[src/rtl/synaptic_accumulator.sv]
// rtl/synaptic_accumulator.sv - per-neuron signed synaptic current accumulator with timestep drain
//
// Accumulates weighted synaptic events into a per-neuron signed current buffer.
// On each timestep tick every entry is drained in neuron-ID order and cleared.
//
// Ports:
//   clk, rst_n                  clock, asynchronous active-low reset
//   s_syn_valid/ready           synaptic event handshake
//   s_syn_dest_id               target neuron
//   s_syn_weight, s_syn_exc_inh unsigned weight; 1 = add, 0 = subtract
//   timestep_tick               single-cycle pulse ending the current timestep
//   m_cur_valid/ready           drained-current handshake
//   m_cur_neuron_id, m_cur_value drained neuron ID and signed current
//   busy                        high whenever not accumulating
//   sat_count                   saturating count of clamped accumulations
//   tick_overrun                sticky flag: a tick arrived while not accumulating

module synaptic_accumulator #(
    parameter int NUM_NEURONS     = 64,
    parameter int NEURON_ID_WIDTH = 6,
    parameter int WEIGHT_WIDTH    = 8,
    parameter int ACC_WIDTH       = 16
) (
    input  logic                       clk,
    input  logic                       rst_n,
    input  logic                       s_syn_valid,
    input  logic [NEURON_ID_WIDTH-1:0] s_syn_dest_id,
    input  logic [WEIGHT_WIDTH-1:0]    s_syn_weight,
    input  logic                       s_syn_exc_inh,
    output logic                       s_syn_ready,
    input  logic                       timestep_tick,
    output logic                       m_cur_valid,
    output logic [NEURON_ID_WIDTH-1:0] m_cur_neuron_id,
    output logic [ACC_WIDTH-1:0]       m_cur_value,
    input  logic                       m_cur_ready,
    output logic                       busy,
    output logic [15:0]                sat_count,
    output logic                       tick_overrun
);

    typedef enum logic [1:0] {
        ST_CLEAR,
        ST_ACCUM,
        ST_DRAIN_WAIT,
        ST_DRAIN
    } state_t;

    localparam logic [NEURON_ID_WIDTH-1:0] LAST_ID = NEURON_ID_WIDTH'(NUM_NEURONS - 1);
    localparam logic [ACC_WIDTH-1:0] ACC_MAX = {1'b0, {(ACC_WIDTH-1){1'b1}}};
    localparam logic [ACC_WIDTH-1:0] ACC_MIN = {1'b1, {(ACC_WIDTH-1){1'b0}}};

    logic [ACC_WIDTH-1:0] acc_mem [NUM_NEURONS];

    state_t state, state_next;

    // Shared index: clear address in CLEAR, drain address in DRAIN.
    logic [NEURON_ID_WIDTH-1:0] idx;
    // Drain sub-phase: 0 = read entry, 1 = entry presented on m_cur_*.
    logic                       drain_present;
    logic                       tick_pending;

    // RMW stage 1: accepted event, entry read at the next edge.
    logic                       s1_valid;
    logic [NEURON_ID_WIDTH-1:0] s1_id;
    logic [WEIGHT_WIDTH-1:0]    s1_weight;
    logic                       s1_exc;

    // RMW stage 2: entry value in hand, sum written back at the next edge.
    logic                       s2_valid;
    logic [NEURON_ID_WIDTH-1:0] s2_id;
    logic [WEIGHT_WIDTH-1:0]    s2_weight;
    logic                       s2_exc;
    logic [ACC_WIDTH-1:0]       s2_data;

    logic [ACC_WIDTH:0]         s2_ext;
    logic [ACC_WIDTH:0]         s2_wext;
    logic [ACC_WIDTH:0]         s2_sum;
    logic                       s2_sat;
    logic [ACC_WIDTH-1:0]       s2_result;

    logic accept;
    logic drain_hs;
    logic clear_done;
    logic drain_done;

    assign s_syn_ready = (state == ST_ACCUM) && !tick_pending;
    assign busy        = (state != ST_ACCUM);
    assign accept      = s_syn_valid && s_syn_ready;
    assign drain_hs    = (state == ST_DRAIN) && m_cur_valid && m_cur_ready;
    assign clear_done  = (state == ST_CLEAR) && (idx == LAST_ID);
    assign drain_done  = drain_hs && (idx == LAST_ID);

    // One extra bit of headroom; overflow shows up as the top two bits differing,
    // and the top bit then gives the direction of the clamp.
    always_comb begin
        s2_ext    = {s2_data[ACC_WIDTH-1], s2_data};
        s2_wext   = {{(ACC_WIDTH+1-WEIGHT_WIDTH){1'b0}}, s2_weight};
        s2_sum    = s2_exc ? (s2_ext + s2_wext) : (s2_ext - s2_wext);
        s2_sat    = (s2_sum[ACC_WIDTH] != s2_sum[ACC_WIDTH-1]);
        s2_result = s2_sum[ACC_WIDTH-1:0];
        if (s2_sat) begin
            s2_result = s2_sum[ACC_WIDTH] ? ACC_MIN : ACC_MAX;
        end
    end

    always_ff @(posedge clk or negedge rst_n) begin
        if (!rst_n) begin
            state <= ST_CLEAR;
        end else begin
            state <= state_next;
        end
    end

    always_comb begin
        state_next = state;
        case (state)
            ST_CLEAR:      if (clear_done)    state_next = ST_ACCUM;
            ST_ACCUM:      if (timestep_tick) state_next = ST_DRAIN_WAIT;
            // Stage 2 commits on the same edge we leave, so the first drain
            // read (one edge later) already sees the final value.
            ST_DRAIN_WAIT: if (!s1_valid)     state_next = ST_DRAIN;
            ST_DRAIN:      if (drain_done)    state_next = ST_ACCUM;
            default:                          state_next = ST_CLEAR;
        endcase
    end

    always_ff @(posedge clk or negedge rst_n) begin
        if (!rst_n) begin
            idx             <= '0;
            drain_present   <= 1'b0;
            tick_pending    <= 1'b0;
            tick_overrun    <= 1'b0;
            sat_count       <= '0;
            s1_valid        <= 1'b0;
            s1_id           <= '0;
            s1_weight       <= '0;
            s1_exc          <= 1'b0;
            s2_valid        <= 1'b0;
            s2_id           <= '0;
            s2_weight       <= '0;
            s2_exc          <= 1'b0;
            s2_data         <= '0;
            m_cur_valid     <= 1'b0;
            m_cur_neuron_id <= '0;
            m_cur_value     <= '0;
        end else begin
            s1_valid  <= accept;
            s1_id     <= s_syn_dest_id;
            s1_weight <= s_syn_weight;
            s1_exc    <= s_syn_exc_inh;

            // Stage 2 writes back on this same edge, so a back-to-back hit
            // must take the fresh sum instead of the stale RAM word.
            s2_valid  <= s1_valid;
            s2_id     <= s1_id;
            s2_weight <= s1_weight;
            s2_exc    <= s1_exc;
            s2_data   <= (s2_valid && (s2_id == s1_id)) ? s2_result : acc_mem[s1_id];

            if (s2_valid && s2_sat && (sat_count != 16'hFFFF)) begin
                sat_count <= sat_count + 16'd1;
            end

            if (timestep_tick) begin
                if (state == ST_ACCUM) begin
                    tick_pending <= 1'b1;
                end else begin
                    tick_overrun <= 1'b1;
                end
            end

            case (state)
                ST_CLEAR: begin
                    idx <= clear_done ? '0 : idx + 1'b1;
                end
                ST_DRAIN_WAIT: begin
                    idx           <= '0;
                    drain_present <= 1'b0;
                end
                ST_DRAIN: begin
                    if (!drain_present) begin
                        m_cur_valid     <= 1'b1;
                        m_cur_neuron_id <= idx;
                        m_cur_value     <= acc_mem[idx];
                        drain_present   <= 1'b1;
                    end else if (m_cur_ready) begin
                        m_cur_valid   <= 1'b0;
                        drain_present <= 1'b0;
                        idx           <= drain_done ? '0 : idx + 1'b1;
                        if (drain_done) begin
                            tick_pending <= 1'b0;
                        end
                    end
                end
                default: begin
                end
            endcase
        end
    end

    // Single write port: clear, RMW commit and post-drain zeroing never overlap.
    always_ff @(posedge clk) begin
        if (state == ST_CLEAR) begin
            acc_mem[idx] <= '0;
        end else if (s2_valid) begin
            acc_mem[s2_id] <= s2_result;
        end else if (drain_hs) begin
            acc_mem[idx] <= '0;
        end
    end

endmodule

[config.mk]
export PLATFORM = ihp-sg13g2
export DESIGN_NAME = synaptic_accumulator
export DESIGN_NICKNAME = d
export VERILOG_FILES = /design/src/rtl/synaptic_accumulator.sv
export SDC_FILE = /design/constraint.sdc
export NUM_CORES = 1
export LEC_CHECK = 0
export CAP_MARGIN = 20
export CORE_MARGIN = 22
export CORE_UTILIZATION = 55
export CTS_BUF_LIST = sg13g2_buf_4 sg13g2_buf_8 sg13g2_buf_16
export CTS_CLUSTER_SIZE = 7
export DETAILED_ROUTE_END_ITERATION = 16
export DONT_BUFFER_PORTS = 1
export PLACE_DENSITY = 0.73
export SYNTH_ARGS = -nofsm -noshare
export SYNTH_HDL_FRONTEND = slang
export SYNTH_SLANG_ARGS = --single-unit
[constraint.sdc]
create_clock -name clk -period 2.95 [get_ports clk]
set_clock_uncertainty 0.05 [all_clocks]
set_input_delay 0.1475 -clock clk [delete_from_list [all_inputs] [get_ports clk]]
set_output_delay 0.1475 -clock clk [all_outputs]
set_load 0.05 [all_outputs]
Yosys cells after proc, flatten, opt, wreduce, memory -nomap -nowiden:

Memory sizes are Yosys's and may differ from the RTL's. A register that Yosys moved wholly into a read port is not among the register bits.
Cells that the tools add are included.

* add/subtract/negate cells: 4
* equal/unequal tests: 15
* multiplexer cells: 38
* bitwise operators: 3
* reductions and logical operators: 20

Operator list (number)
* 2-to-1 mux 16 bit: 5
* 2-to-1 mux 6 bit: 5
* 2-to-1 mux 1 bit: 20
* case mux 6 bit (3 select lines): 1
* adder 16 x 9 -> 17 bit: 1
* 2-to-1 mux 17 bit: 1
* subtractor 16 x 9 -> 17 bit: 1
* adder 16 x 1 -> 16 bit, second input constant: 1
* != test 16 bit, second input constant: 1
* OR reduction 16 bit: 1
* != test 2 bit, second input constant: 7
* logical AND 1 bit: 9
* 2-to-1 mux 2 bit: 4
* case mux 2 bit (4 select lines): 1
* adder 6 x 1 -> 6 bit, second input constant: 1
* equality test 6 bit: 1
* equality test 6 bit, second input constant: 1
* AND reduction 2 bit: 3
* equality test 2 bit, second input constant: 2
* AND reduction 4 bit: 1
* AND reduction 3 bit: 1
* nonzero test 3 bit: 1
* equality test 2 x 1 -> 1 bit, second input constant: 1
* zero test 1 bit: 2
* 7 further kinds: 8

* flip-flop bits (word level): 82
* RAM bits: 1024
* input port bits: 20
* output and inout port bits: 42
* word-level logic and storage cells: 98
* memories: 1

Memory list
* acc_mem: depth 64, width 16, read ports 2, clocked after memory_dff 1, write ports 1, RTL line 52 `logic [ACC_WIDTH-1:0] acc_mem [NUM_NEURONS];`

Depth between registers and ports, before layout:

Gate-level depths: netlist of run 1.

* word-level depth: 9
* gate-level depth with buffers: 21

Worst setup path after synthesis of run 1:

Ideal clock, no wire load.

* kind: register -> register
* from: register s2_weight[0]
* to: memory acc_mem[23][9]
* arrival: 2.156 ns
* required time: 2.778 ns
* path slack: 0.622 ns
* stages on the path, launching flop included: 20
* buffers on the path: 9
* clock period less this slack: 2.328 ns
* cells stage by stage: dfrbpq_1 buf_16 or2_1 buf_2 and3_1 buf_4 nor4_1 a221oi_1 buf_4 buf_8 a21oi_1 a221oi_1 buf_4 mux2_1 buf_2 o21ai_1 nand3b_1 buf_8 buf_8 mux2_1

* longest elaborated chain between the ends: 5
* elaborated cells on any way between the ends: 7
* those cells by class: 2 x add/sub; 1 x eq/ne; 4 x mux

Ends and longest elaborated chain
* start, declared: RTL line 71 `logic [WEIGHT_WIDTH-1:0] s2_weight;`
* start signal, assigned: RTL line 156 `s2_weight <= s1_weight;`
* subtractor 16 x 9 -> 17 bit / adder 16 x 9 -> 17 bit (equally long branches): RTL line 98 `s2_sum = s2_exc ? (s2_ext + s2_wext) : (s2_ext - s2_wext);`
* 2-to-1 mux 17 bit *: RTL line 98
* 2-to-1 mux 16 bit / != test 1 bit (equally long branches): RTL line 102, 99
* 2-to-1 mux 16 bit *: RTL line 101 `if (s2_sat) begin`
* 2-to-1 mux 16 bit (no source line) *
* end, declared: RTL line 52

Every way passes the cells marked *; elsewhere a longest branch is shown, timed or not.

Worst setup path in the final report of run 1:

* from: register s2_weight[0]
* to: memory acc_mem[10][9]

The elaborated chain is that of the path after synthesis.

==> flow_metrics.py, run 1 <==
metrics = {
    "global_route": {
        "antenna_found_initial": 1,
        "overflow": 0,
        "grt_util_all_layers": 0.135,
        "grt_pass1_wl_um": 420000,
        "grt_pass1_vias": 52852,
        "grt_max_degree": 47,
    },
    "finish": {
        "antenna_cells": 0,
        "drive_above_1_share": 0.0663,
        "nNetsFinal": 7771,
        "finalInstanceArea_sq_um": 141000,
        "fin_util": 0.632,
        "syn_to_final_growth_pct": 14.5,
        "fillCellCount": 10338,
    },
    "cts": {
        "htree_levels": 5,
        "cts_buffer_depth": 4,
        "cts_buffers": 210,
        "cts_tree": "built",
        "cts_sinks": 1122,
        "clk_pin_slew_ps": 20,
        "clkLatencyLatePin_ps": 430,
        "cts-root-buf": "buf_16",
    },
    "sta": {
        "fmax_ghz": 0.338,
        "period_share": 1.00,
        "setup_violations": 3,
        "hold_viol_final": 0,
        "period_minus_slack_ps": 2960,
        "hold_slack_ps": 146,
        "layout_setup_ws_ps": -6.30,
        "slew_headroom": 0.714,
        "worst_pin_slew_ps": 718,
        "fanout_violations": 1,
        "rsz0062_at_grt": "yes",
        "slew_violations": 0,
        "setup_tns_ps": -8.33,
    },
    "die": {
        "die_w_um": 518,
        "die_area_sq_um": 268000,
        "taps": 0,
        "die_y_um": 518,
        "io_pins": 62,
        "num_rows": 125,
        "core_sq_um": 224000,
        "start_util": 0.552,
    },
    "drt": {
        "final_antenna_net_count": 0,
        "post_drt_wl_per_cell_um": 37.3,
        "drtIter0Drc": 4376,
        "drt-pass1-iter-count": 5,
        "via_count": 55132,
        "viasPerCell": 7.11,
        "drc": 0,
        "drt_wl_total_um": 289000,
    },
    "placement": {
        "portBuffers": 0,
        "place_area_sq_um": 130000,
        "place.gp.congestion": 0.550,
        "dp_hpwl_um": 222000,
    },
    "power_and_ir_drop": {
        "power_leakage_nw": 6100,
        "p_total_mw": 47.2,
        "peakVddDrop_uv": 11100,
        "power_density_nw_per_um2": 334,
    },
    "worst_setup_path": {
        "path_max_fanout": 8,
        "crit_type": "reg -> reg",
        "arrival_ps": 3210,
        "crit_path_end_kind": "flop",
        "reg2reg_setup_slack_ps": -6,
        "startpoint_type": "flop",
        "required_ps": 3200,
        "r2r-end": "acc_mem[10][9]",
        "r2r-start": "s2_weight[0]",
        "r2r_cells": 18,
    },
    "hold_path": {
        "min_from": "s1_weight[5]",
        "whs_endpoint": "s2_weight[5]",
        "hold-path-cell-count": 0,
        "hold_path_class": "reg -> reg",
    },
    "synthesis": {
        "netlist_area_sq_um": 123000,
        "syn_avg_cell_area_sq_um": 20.0,
        "synth.distinct_cells": 40,
        "yosys_warnings": 1,
        "yosysSeqAreaShare": 0.445,
        "synth-seq-cells": 1122,
        "synth_ff_type": "dfrbpq_1",
        "synthesis.instances": 6163,
    },
    "run": {
        "maxCapViolCount": 0,
    },
    "status": {
        "outcome": "finished, violations left",
        "violations": "fanout limit, setup timing",
    },
}
## Yosys cell counts (all sizes together), types with 21 or more instances
| master | number | area, sq um |
|---|---|---|
| a21o | 74 | 940 |
| a21oi | 112 | 1030 |
| a221oi | 143 | 2080 |
| a22oi | 75 | 814 |
| and2 | 86 | 780 |
| and4 | 71 | 1030 |
| buf | 861 | 9690 |
| dfrbpq | 1122 | 55000 |
| inv | 95 | 532 |
| mux2 | 161 | 2920 |
| mux4 | 665 | 25300 |
| nand2 | 913 | 6630 |
| nand2b | 21 | 191 |
| nand3 | 226 | 2050 |
| nand4 | 154 | 1680 |
| nor2 | 374 | 2740 |
| nor3 | 93 | 851 |
| o21ai | 694 | 6300 |
| or3 | 69 | 876 |
| or4 | 67 | 973 |
## registers in the layout, summed over array words and instances, names as in the netlist, 6 cells and up
| register | cells |
|---|---|
| acc_mem | 1024 |
| idx | 6 |
| m_cur_neuron_id | 6 |
| m_cur_value | 16 |
| s1_id | 6 |
| s1_weight | 8 |
| s2_data | 16 |
| s2_id | 6 |
| s2_weight | 8 |
| sat_count | 16 |
## worst max-delay path by stage
stage | start | slack [ps] | cells past startpoint | end
5_1_grt | s2_weight[0] | -140 | 18 | acc_mem[24][9]
3_3_place_gp | s2_weight[1] | -70 | 16 | acc_mem[4][9]
6_report | s2_weight[0] | -6 | 18 | acc_mem[10][9]
3_5_place_dp | s2_weight[0] | -120 | 16 | acc_mem[38][4]
4_1_cts | s2_weight[1] | 7 | 16 | acc_mem[5][9]
2_1_floorplan | s2_weight[0] | 620 | 19 | acc_mem[23][9]
## layout make-up
class	count	area, sq um	area share
multi-input combinational	4084	58300	0.412
inverter	95	532	0.00376
clock buffer	212	9620	0.0680
sequential	1122	55000	0.389
tie	1024	7430	0.0526
timing repair buffer	1214	10500	0.0746
## report_power, final
part | switching (mW) | internal [mW]
clock | 5.03 | 10.4
sequential | 0.468 | 21.3
combinational | 3.89 | 6.14
total | 9.39 | 37.8
## cells by family (layout without fill, tap and decap cells)
kind of cell              count (synthesis)  after routing  synth area share
AOI/OAI and AO/OA                      1098           1098            0.0903
xor gates and xnor gates                 32             32           0.00376
buffers and inverters                   956           1521            0.0828
DFF                                    1122           1122             0.445
muxes                                   826            826             0.229
other                                     1           1024         0.0000588
and+or+nand+nor                        2128           2128             0.149
## repair_timing
| item | CTS | global route |
|---|---|---|
| pin swaps | 5 | 19 |
| hold endpoints to repair | 68 | 2 |
| hold buffers | 35 | 2 |
| setup buffers | 3 | 46 |
| endpoints found under the setup margin | 50 | 785 |
| resized for setup | 3 | 47 |
## through the flow
step / worst slack, ps / cells
4_1_cts: 6.60 / 7687
5_1_grt: -136 / 7751
3_5_place_dp: -122 / 7437
6_report: -6.30 / 7751
2_1_floorplan: 622 / 7186
3_3_place_gp: -74.6 / 7435
## worst max-delay path, cell delays in order, from the launching register on
cell and delay, ps:
dfrbpq_2 230, buf_8 100, or2_1 110, and3_1 160
nor4_1 50, a221oi_1 190, buf_2 160, a221oi_1 110
a221oi_1 210, buf_1 120, buf_2 110, mux2_2 210
o21ai_1 110, nand3b_1 320, buf_8 170, buf_8 80
buf_4 110, buf_2 110, mux2_1 120
## layout by cell type, fill, tap and decap left out, drive strengths merged, types with 74 or more instances in the layout
cell type and instances:
o21ai 694, dfrbpq 1122, mux4 665, mux2 161, nor3 93, a21o 74, nand3 226, a21oi 112
nand4 154, a22oi 75, nor2 374, a221oi 143, buf 1389, nand2 913, inv 95, and2 86
tiehi 1024
## metal layers
layer / vias up / part of all wire / routed length, um / GRT usage
Metal5: - / 0.0018 / 531 / 0
Metal1: 26343 / - / - / -
Metal2: 26185 / 0.49 / 143000 / 0.329
Metal4: 73 / 0.069 / 20000 / 0.0102
Metal3: 2531 / 0.44 / 126000 / 0.211
No activity file was read; power rests on OpenSTA's default activity.
==> run 2, diff against run 1 <==
--- a/config.mk
+++ b/config.mk
@@ -12,6 +12,7 @@
 export CTS_CLUSTER_SIZE = 7
 export DETAILED_ROUTE_END_ITERATION = 16
 export DONT_BUFFER_PORTS = 1
+export GPL_TIMING_DRIVEN = 1
 export PLACE_DENSITY = 0.73
 export SYNTH_ARGS = -nofsm -noshare
 export SYNTH_HDL_FRONTEND = slang
==> constraint.sdc (replaced) <==
create_clock -name clk -period 2.95 [get_ports clk]
set_clock_uncertainty 0.05 [all_clocks]
set_input_delay 0.295 -clock clk [delete_from_list [all_inputs] [get_ports clk]]
set_output_delay 0.295 -clock clk [all_outputs]
set_load 0.05 [all_outputs]
==> flow_metrics.py, run 2 (synthesis results as in run 1) <==
metrics = {
    "drt": {
        "drt_wl_total_um": 287000,
        "via_count": 54939,
        "drtIter0Drc": 4465,
        "drt-pass1-iter-count": 7,
        "drc": 0,
        "viasPerCell": 7.12,
        "final_antenna_net_count": 0,
        "post_drt_wl_per_cell_um": 37.2,
    },
    "finish": {
        "antenna_cells": 0,
        "regMostFlops": "acc_mem",
        "largest_register_ffs": 1024,
        "nNetsFinal": 7739,
        "syn_to_final_growth_pct": 14.2,
        "fin_util": 0.631,
        "final_cell_mix": "dfrbpq_1, tiehi, nand2_1",
        "fillCellCount": 10364,
        "drive_above_1_share": 0.0666,
        "layout_commonest_cell": "dfrbpq_1",
    },
    "cts": {
        "htree_levels": 5,
        "cts_buffer_depth": 4,
        "cts_sinks": 1122,
        "cts-root-buf": "buf_16",
        "clk_pin_slew_ps": 20,
        "clkLatencyLatePin_ps": 430,
        "cts_buffers": 210,
        "cts_tree": "built",
    },
    "worst_setup_path": {
        "path_buf_inv": 8,
        "startpoint_type": "flop",
        "arrival_ps": 3190,
        "r2r_cells": 18,
        "required_ps": 3200,
        "crit_type": "reg -> reg",
        "max_stage_delay_ps": 280,
        "crit_path_end_kind": "flop",
        "path_cells": "buf_8 -> or2_1 -> and3_1 -> nor4_1 -> a221oi_1 -> buf_2 -> a221oi_1 -> a221oi_1 -> buf_1 -> buf_2 -> mux2_2 -> o21ai_1 -> nand3b_1 -> buf_8 -> buf_8 -> buf_4 -> buf_2 -> mux2_1",
        "cp.depth": 18,
        "crit_family": "buffers and inverters",
        "critPathSlowestCell": "nand3b_1",
        "path_max_fanout": 8,
    },
    "sta": {
        "setup_tns_ps": 0,
        "period_share": 0.995,
        "setup_violations": 0,
        "worst_pin_slew_ps": 713,
        "period_minus_slack_ps": 2930,
        "rsz0062_at_grt": "yes",
        "fmax_ghz": 0.341,
        "slew_violations": 0,
        "hold_viol_final": 63,
        "slew_headroom": 0.716,
        "fanout_violations": 1,
        "hold_slack_ps": -33.7,
    },
    "placement": {
        "portBuffers": 0,
        "place.gp.congestion": 0.550,
        "dp_hpwl_um": 222000,
    },
    "power_and_ir_drop": {
        "peakVddDrop_uv": 11100,
        "power_density_nw_per_um2": 335,
        "p_int_mw": 37.8,
        "switching_share": 0.198,
        "power_frac_comb": 0.212,
        "switchingPower_mw": 9.37,
        "power_leakage_nw": 6110,
        "pwr-share-seq": 0.460,
        "clkPwrFrac": 0.328,
    },
    "die": {
        "core_sq_um": 224000,
        "die_w_um": 518,
        "taps": 0,
        "io_pins": 62,
        "start_util": 0.552,
        "num_rows": 125,
        "die_area_sq_um": 268000,
        "die_y_um": 518,
    },
    "global_route": {
        "grt_util_all_layers": 0.134,
        "globalRoutemetal4Util": 0.00984,
        "grt_pass1_vias": 52785,
        "antenna_found_initial": 0,
        "grt_util_metal2": 0.328,
        "gr-usage-metal3": 0.210,
        "grt_pass1_wl_um": 419000,
        "overflow": 0,
        "top_usage_layer": "Metal2",
        "grt_max_degree": 98,
    },
    "status": {
        "violations": "hold timing, fanout limit",
        "outcome": "finished, violations left",
    },
    "hold_path": {
        "hold_path_class": "in -> async",
    },
    "run": {
        "maxCapViolCount": 0,
    },
}
[run 2: routing by layer]
layer,vias to the layer above,wire [um]
Metal1,26268,-
Metal2,25997,142000
Metal3,2618,125000
Metal4,56,20100
Metal5,-,581
[run 2: worst paths after layout]
check / startpoint / to / slack, ps
setup / recovery: s2_weight[0] / acc_mem[10][9] / 20
hold / removal: rst_n / s1_weight[1] / -30
setup reg to reg: s2_weight[0] / acc_mem[10][9] / 20
hold reg to reg: s1_weight[5] / s2_weight[5] / 150
max in group asynchronous: rst_n / s1_weight[2] / 2460
min in group clk: s1_weight[5] / s2_weight[5] / 150
[run 2: per-stage QoR]
stage               hold WS, ps  setup slack [ps]  instance area, sq um  instances  power, mW
floorplan                   134               622                131000       7186       29.9
global placement            136             -74.6                130000       7435       31.5
detailed placement          142              -122                130000       7437       31.7
CTS                        8.39              6.60                140000       7672       47.0
global route               7.58              -162                141000       7719       48.1
finish                    -33.7              15.0                141000       7719       47.2
[run 2: cell type report]
cell class	count	area (sq um)	share of cell area
clock buffers	212	9620	0.0682
inverters	95	532	0.00377
multi-input cells	4084	58300	0.413
flip-flops and latches	1122	55000	0.390
tie cells	1024	7430	0.0527
repair buffers	1182	10200	0.0721
[run 2: power groups by stage]
| stage | sequential, mW | clock, mW | combinational (mW) |
|---|---|---|---|
| 5_1_grt | 21.8 | 16.0 | 10.3 |
| 3_5_place_dp | 21.9 | 0 | 9.79 |
| 6_report | 21.7 | 15.5 | 9.99 |
| 2_1_floorplan | 21.7 | 0 | 8.27 |
| 3_3_place_gp | 21.9 | 0 | 9.67 |
| 4_1_cts | 21.7 | 15.4 | 9.83 |
[run 2: repair_timing]
item | 4_1_cts | 5_1_grt
gates resized for setup | 3 | 47
cloned | 0 | 0
setup buffers | 3 | 46
endpoints found under the hold margin | 24 | 1
pin swaps | 5 | 19
endpoints found under the setup margin | 50 | 784
hold buffers | 20 | 1
